**src/rtl/goto_lookup_engine_if.sv**
```systemverilog
// Lookup request/response bundle between the matcher controller and the goto engine.
interface goto_lookup_engine_if #(
  parameter int STATE_W = 8,
  parameter int CHAR_W  = 4,
  parameter int ADDR_W  = 5
);
  logic               REQ_VALID;
  logic               REQ_READY;
  logic [STATE_W-1:0] REQ_STATE;
  logic [CHAR_W-1:0]  REQ_CHAR;
  logic               RSP_VALID;
  logic               RSP_READY;
  logic               RSP_HIT;
  logic               RSP_FAIL;
  logic [STATE_W-1:0] RSP_NEXT;
  logic [ADDR_W-1:0]  RSP_IDX;

  // Requester side (matcher controller)
  modport master (
    output REQ_VALID, REQ_STATE, REQ_CHAR, RSP_READY,
    input  REQ_READY, RSP_VALID, RSP_HIT, RSP_FAIL, RSP_NEXT, RSP_IDX
  );

  // Engine side
  modport slave (
    input  REQ_VALID, REQ_STATE, REQ_CHAR, RSP_READY,
    output REQ_READY, RSP_VALID, RSP_HIT, RSP_FAIL, RSP_NEXT, RSP_IDX
  );
endinterface

```
**src/rtl/goto_lookup_engine.sv**
```systemverilog
// Aho-Corasick goto-function lookup engine: writable (state,char)->next table,
// scanned one entry per cycle for the first valid match.
module goto_lookup_engine #(
  parameter  int STATE_W = 8,
  parameter  int CHAR_W  = 4,
  parameter  int DEPTH   = 32,
  localparam int ADDR_W  = $clog2(DEPTH)
) (
  input  logic               CLK,
  input  logic               RST,
  input  logic               WR_EN,
  input  logic [ADDR_W-1:0]  WR_ADDR,
  input  logic [STATE_W-1:0] WR_STATE,
  input  logic [CHAR_W-1:0]  WR_CHAR,
  input  logic [STATE_W-1:0] WR_NEXT,
  input  logic               WR_VLD,
  input  logic               CLR,
  goto_lookup_engine_if.slave bus,
  output logic               BUSY
);

  typedef enum logic [1:0] {S_IDLE, S_SCAN, S_RESP} state_t;

  state_t r_state, w_state_nxt;

  // Table storage; only the valid bits carry reset
  logic [STATE_W-1:0] r_tab_state [DEPTH];
  logic [CHAR_W-1:0]  r_tab_char  [DEPTH];
  logic [STATE_W-1:0] r_tab_next  [DEPTH];
  logic [DEPTH-1:0]   r_tab_vld;

  // Latched lookup key and scan pointer
  logic [STATE_W-1:0] r_key_state;
  logic [CHAR_W-1:0]  r_key_char;
  logic [ADDR_W-1:0]  r_idx;

  // Registered response
  logic               r_rsp_hit;
  logic               r_rsp_fail;
  logic [STATE_W-1:0] r_rsp_next;
  logic [ADDR_W-1:0]  r_rsp_idx;

  logic w_match;
  logic w_last;
  logic w_accept;

  assign w_match  = r_tab_vld[r_idx] &&
                    (r_tab_state[r_idx] == r_key_state) &&
                    (r_tab_char[r_idx]  == r_key_char);
  assign w_last   = (r_idx == ADDR_W'(DEPTH-1));
  assign w_accept = (r_state == S_IDLE) && bus.REQ_VALID;

  // Entry fields: written whenever WR_EN, no reset (contents undefined until written)
  always_ff @(posedge CLK) begin
    if (WR_EN) begin
      r_tab_state[WR_ADDR] <= WR_STATE;
      r_tab_char[WR_ADDR]  <= WR_CHAR;
      r_tab_next[WR_ADDR]  <= WR_NEXT;
    end
  end

  // Valid bits: reset/CLR invalidate all, a same-cycle write overrides CLR for its entry
  always_ff @(posedge CLK) begin
    if (RST) begin
      r_tab_vld <= '0;
    end else begin
      if (CLR)   r_tab_vld <= '0;
      if (WR_EN) r_tab_vld[WR_ADDR] <= WR_VLD;
    end
  end

  // FSM state register
  always_ff @(posedge CLK) begin
    if (RST) r_state <= S_IDLE;
    else     r_state <= w_state_nxt;
  end

  // FSM next-state logic
  always_comb begin
    w_state_nxt = r_state;
    case (r_state)
      S_IDLE:  if (bus.REQ_VALID)       w_state_nxt = S_SCAN;
      S_SCAN:  if (w_match || w_last)   w_state_nxt = S_RESP;
      S_RESP:  if (bus.RSP_READY)       w_state_nxt = S_IDLE;
      default:                          w_state_nxt = S_IDLE;
    endcase
  end

  // FSM outputs: handshake flags decode straight from the state register
  always_comb begin
    bus.REQ_READY = (r_state == S_IDLE);
    bus.RSP_VALID = (r_state == S_RESP);
    BUSY          = (r_state != S_IDLE);
    bus.RSP_HIT   = r_rsp_hit;
    bus.RSP_FAIL  = r_rsp_fail;
    bus.RSP_NEXT  = r_rsp_next;
    bus.RSP_IDX   = r_rsp_idx;
  end

  // Key capture on accept; key is only meaningful while scanning, so no reset
  always_ff @(posedge CLK) begin
    if (w_accept) begin
      r_key_state <= bus.REQ_STATE;
      r_key_char  <= bus.REQ_CHAR;
    end
  end

  // Scan pointer: restart at 0 on accept, step while scanning without a result
  always_ff @(posedge CLK) begin
    if (RST) begin
      r_idx <= '0;
    end else if (w_accept) begin
      r_idx <= '0;
    end else if ((r_state == S_SCAN) && !w_match && !w_last) begin
      r_idx <= r_idx + ADDR_W'(1);
    end
  end

  // Response registers: loaded only on the SCAN->RESP transition, so they hold through RESP
  always_ff @(posedge CLK) begin
    if (RST) begin
      r_rsp_hit  <= 1'b0;
      r_rsp_fail <= 1'b0;
      r_rsp_next <= '0;
      r_rsp_idx  <= '0;
    end else if (r_state == S_SCAN) begin
      if (w_match) begin
        r_rsp_hit  <= 1'b1;
        r_rsp_fail <= 1'b0;
        r_rsp_next <= r_tab_next[r_idx];
        r_rsp_idx  <= r_idx;
      end else if (w_last) begin
        // Miss from root is a self-loop; any other state must follow its failure link
        r_rsp_hit  <= 1'b0;
        r_rsp_fail <= (r_key_state != '0);
        r_rsp_next <= '0;
        r_rsp_idx  <= '0;
      end
    end
  end

endmodule

```
**src/flat_wrapper.sv**
```systemverilog
// flat-port wrapper written by rule: the top's interface ports become plain ports
module goto_lookup_engine_flat 
#(
  parameter  int STATE_W = 8,
  parameter  int CHAR_W  = 4,
  parameter  int DEPTH   = 32,
  localparam int ADDR_W  = $clog2(DEPTH)
)
  (CLK, RST, WR_EN, WR_ADDR, WR_STATE, WR_CHAR, WR_NEXT, WR_VLD, CLR, BUSY, bus_REQ_VALID, bus_REQ_STATE, bus_REQ_CHAR, bus_RSP_READY, bus_REQ_READY, bus_RSP_VALID, bus_RSP_HIT, bus_RSP_FAIL, bus_RSP_NEXT, bus_RSP_IDX);
  goto_lookup_engine_if #(.STATE_W(STATE_W), .CHAR_W(CHAR_W), .ADDR_W((5))) bus_i ();
  input  logic CLK;
  input  logic RST;
  input  logic WR_EN;
  input  logic [ADDR_W-1:0] WR_ADDR;
  input  logic [STATE_W-1:0] WR_STATE;
  input  logic [CHAR_W-1:0] WR_CHAR;
  input  logic [STATE_W-1:0] WR_NEXT;
  input  logic WR_VLD;
  input  logic CLR;
  output logic BUSY;
  input wire logic [$bits(bus_i.REQ_VALID)-1:0] bus_REQ_VALID;
  input wire logic [$bits(bus_i.REQ_STATE)-1:0] bus_REQ_STATE;
  input wire logic [$bits(bus_i.REQ_CHAR)-1:0] bus_REQ_CHAR;
  input wire logic [$bits(bus_i.RSP_READY)-1:0] bus_RSP_READY;
  output wire logic [$bits(bus_i.REQ_READY)-1:0] bus_REQ_READY;
  output wire logic [$bits(bus_i.RSP_VALID)-1:0] bus_RSP_VALID;
  output wire logic [$bits(bus_i.RSP_HIT)-1:0] bus_RSP_HIT;
  output wire logic [$bits(bus_i.RSP_FAIL)-1:0] bus_RSP_FAIL;
  output wire logic [$bits(bus_i.RSP_NEXT)-1:0] bus_RSP_NEXT;
  output wire logic [$bits(bus_i.RSP_IDX)-1:0] bus_RSP_IDX;
  assign bus_i.REQ_VALID = bus_REQ_VALID;
  assign bus_i.REQ_STATE = bus_REQ_STATE;
  assign bus_i.REQ_CHAR = bus_REQ_CHAR;
  assign bus_i.RSP_READY = bus_RSP_READY;
  assign bus_REQ_READY = bus_i.REQ_READY;
  assign bus_RSP_VALID = bus_i.RSP_VALID;
  assign bus_RSP_HIT = bus_i.RSP_HIT;
  assign bus_RSP_FAIL = bus_i.RSP_FAIL;
  assign bus_RSP_NEXT = bus_i.RSP_NEXT;
  assign bus_RSP_IDX = bus_i.RSP_IDX;
  goto_lookup_engine #(.STATE_W(STATE_W), .CHAR_W(CHAR_W), .DEPTH(DEPTH)) u_core (.CLK(CLK), .RST(RST), .WR_EN(WR_EN), .WR_ADDR(WR_ADDR), .WR_STATE(WR_STATE), .WR_CHAR(WR_CHAR), .WR_NEXT(WR_NEXT), .WR_VLD(WR_VLD), .CLR(CLR), .bus(bus_i), .BUSY(BUSY));
endmodule
```
**config.mk**
```make
export PLATFORM = ihp-sg13g2
export DESIGN_NAME = goto_lookup_engine_flat
export DESIGN_NICKNAME = d
export VERILOG_FILES = /design/src/rtl/goto_lookup_engine_if.sv /design/src/rtl/goto_lookup_engine.sv /design/src/flat_wrapper.sv
export SDC_FILE = /design/constraint.sdc
export NUM_CORES = 1
export LEC_CHECK = 0
export BUFFER_PORTS_ARGS = -buffer_cell sg13g2_buf_2
export CAP_MARGIN = 25
export CELL_PAD_IN_SITES_DETAIL_PLACEMENT = 0
export CELL_PAD_IN_SITES_GLOBAL_PLACEMENT = 1
export CORE_ASPECT_RATIO = 0.7
export CORE_UTILIZATION = 30
export CTS_CLUSTER_DIAMETER = 40
export DETAILED_ROUTE_END_ITERATION = 16
export HOLD_SLACK_MARGIN = 0.15
export PLACE_DENSITY_LB_ADDON = 0.3
export SYNTH_ARGS = -nofsm -noshare
export SYNTH_HDL_FRONTEND = slang
export SYNTH_SLANG_ARGS = --single-unit
```
**constraint.sdc**
```tcl
create_clock -name CLK -period 2.3 [get_ports CLK]
set_clock_uncertainty 0.2 [all_clocks]
set_input_delay 0.46 -clock CLK [delete_from_list [all_inputs] [get_ports CLK]]
set_output_delay 0.46 -clock CLK [all_outputs]
set_load 0.01 [all_outputs]
```
==> impl_results.md <==
* Min cycle time layout at 2.39 ns
* Initial core utilization at 30.3%
* Placed cell count at 3242
* Cell family with most CP delay: buffers and inverters
* FILL cells at 11400
* Longest Clk Path Bufs at 4
* Root buffer cell: buf_16
* Synth Warn # at 1
* IO Pins at 62
* Largest net degree at the start of global routing at 17
* Fmax at 0.419 GHz
* Vias at 22800
* Cell Area, Synth at 61100 um^2
* Dpl cell area at 68600 um^2
* Crit path max-delay cell type: mux4_1
* Max VDD drop at 22300 uV
* Clk Latency, worst-skew pair at 0.41 ns
* Clock slew at reported path FFs at 0.02 ns
* Core footprint at 202000 um^2
* Failing checks: max-fanout violations, negative setup slack
* Final nets at 4164
* Worst path max stage delay at 0.23 ns
* Share of layout cells above drive strength 1 at 12.4%
* Rows at 99
* Clock sink count at 711
* # port buffers at 61
* Final Slew Violations at 0
* Global-route wire length before repair at 208000 um
* Most frequent cells in the layout: 766 x mux2_1, 711 x tiehi, 708 x dfrbpq_1, 688 x dlygate4sd3_1, 224 x buf_1
* RSZ-0062 raised after global routing: yes
* Die width at 574 um
* Hold/Removal Path Class: reg -> reg
* Overall routing resource usage at 7.70%
* Vias in the first global route at 26100
* Crit-path cells: buf_8 > buf_16 > buf_16 > buf_8 > buf_1 > mux4_1 > mux4_1 > xnor2_1 > o21ai_1 > nor3_2 > nand4_1 > buf_4 > buf_1 > mux2_1 > nor2b_1
* CP Data Required Time at 2.38 ns
* Worst Path Buf+Inv at 7
* Max-fanout violation count at 1
* #FFs+latches synth at 711
* Syn_area_per_cell at 26.1 um^2
* Fin area at 89300 um^2
* Setup WS post-layout at -0.0884 ns
* Run status: finished with violations
* Global route overflow at 0
* Rel. slew slack at 77.3%
* ANT nets after route at 0
* Cts bufs inserted at 168
* Post-synthesis sequential area ratio at 57.0%
* Crit. End Element: flip-flop
* Vias per cell at 5.43
* Synth unique cells at 37
* Final WL at 142000 um
* Area Growth Syn to Fin at 46.1%
* Sum Neg Setup Slack at -1.06 ns
* Die ar. at 237000 um^2
* # DRC at 0
* Main flop type after synthesis: dfrbpq_1
* Endpoints failing hold at 0
* CTS tree: done
* P per Cell Area at 482 nW/um^2
* H-tree levels at 5
* Routability cong. at 0.444
* Ant. Diodes at 0
* Critical Path Start Type: flip-flop
* Final setup viols at 25
* Least-Margin Pin Slew at 0.569 ns
* Part of the cycle the worst path needs at 104%
* Antenna violations before repair at 0
* Tapcell Cnt at 0
* Syn Inst Count at 2344
* Kind of critical path: reg -> reg
* Die height at 413 um
* P_leak at 7.84 uW
* WL/cell at 33.8 um
* Critical Path AT at 2.47 ns
* Max-cap violations at 0
* Post-Layout Cell Count at 4198
* Most common cell after layout, fill and taps aside: mux2_1
* Drt initial violations at 663
* Max FO, Critical Path at 8
* Post-detail-place hpwl at 96500 um
* DRT Pass-1 Iters at 4
worst reg2reg max path, delay by kind of cell, from the launching register on:
kind                   cells  stage delay [ns]
buffers and inverters      7             0.69
multiplexers               3             0.58
AND/OR/NAND/NOR            3             0.39
flip-flops                 1             0.21
XOR/XNOR                   1             0.09
AO/OA/AOI/OAI              1             0.09
layer usage:
| layer | wire length [um] | track usage [%] | vias to the layer above | share of wire, % |
|---|---|---|---|---|
| Metal1 | - | - | 12100 | - |
| Metal2 | 67900 | 16.2 | 10600 | 48 |
| Metal3 | 73200 | 14.6 | 113 | 52 |
| Metal4 | 898 | 0 | 0 | 0.63 |
| Metal5 | 0 | 0 | - | 0 |
power breakdown:
group          internal [uW]  switching (uW)
combinational           4080            1420
clock                  12200            5030
sequential             19600             694
stage by stage:
stage / util (%) / power (uW) / hold slack (ns) / setup slack [ns]
6_report: 44.3 / 43000 / 0.140 / -0.0884
5_1_grt: 44.3 / 44200 / 0.161 / -0.240
4_1_cts: 44.2 / 43000 / 0.151 / -0.0908
3_5_place_dp: 34.0 / 23300 / 0.108 / -0.427
3_3_place_gp: 34.0 / 23300 / 0.108 / -0.317
2_1_floorplan: - / 22500 / 0.0903 / 0.323
cell type report:
type	instances	area, um^2	share of cell area [%]
Sequential cell	711	34800	39.0
Multi-Input combinational cell	1312	23400	26.2
Timing Repair Buffer	1174	16700	18.7
Clock buffer	201	8680	9.72
Tie cell	711	5160	5.78
Clock inverter	47	339	0.380
Inverter	42	232	0.260
sequential cells by signal, summed over array words and instances, names as in the netlist, named ones only:
name                 count
u_core.r_idx             5
u_core.r_key_char        4
u_core.r_tab_next      256
u_core.r_tab_vld        32
u_core.r_tab_char      128
u_core.bus.RSP_NEXT      8
u_core.r_key_state       8
u_core.r_tab_state     256
u_core.bus.RSP_FAIL      1
u_core.bus.RSP_IDX       5
u_core.bus.RSP_HIT       1
u_core.r_state           2
cells in the mapped netlist (20+ instances only):
library cell / count / area [um^2]
mux2_1: 767 / 13900
dfrbpq_1: 711 / 34800
buf_1: 217 / 1570
mux4_1: 151 / 5750
nor2_1: 124 / 900
a21oi_1: 49 / 445
nor3_1: 42 / 381
inv_1: 40 / 218
o21ai_1: 29 / 263
nor4_1: 26 / 283
nand2_1: 24 / 174
buf_8: 23 / 543
buf_4: 20 / 290
final timing paths:
| check | startpoint | endpoint | slack, ns | cells past startpoint |
|---|---|---|---|---|
| setup reg to reg | flip-flop | u_core.bus.RSP_IDX[4] | -0.09 | 15 |
| hold reg to reg | u_core.r_tab_next[8][3] | u_core.r_tab_next[8][3] | 0.14 | 1 |
| hold / removal | u_core.r_tab_next[8][3] | u_core.r_tab_next[8][3] | 0.14 | 1 |
| setup / recovery | flip-flop | u_core.bus.RSP_IDX[4] | -0.09 | 15 |
cells by family (layout without fill, tap and decap cells):
kind of cell | count (synthesis) | after routing | share of synthesized area (%)
AOI/OAI and AO/OA | 85 | 85 | 1.30
xor gates and xnor gates | 14 | 14 | 0.333
buffers and inverters | 320 | 1464 | 4.94
DFF | 711 | 711 | 57.0
muxes | 918 | 918 | 32.2
other | 1 | 711 | 0.0119
and+or+nand+nor | 295 | 295 | 4.23
repair_timing:
action | 4_1_cts | 5_1_grt
endpoints found under the hold margin | 668 | 0
hold buffers | 688 | 0
pin swaps | 21 | 2
setup buffers | 14 | 7
gates resized for setup | 33 | 7
setup endpoints to repair | 27 | 27
Note: power is estimated with default switching activity, not from simulation.
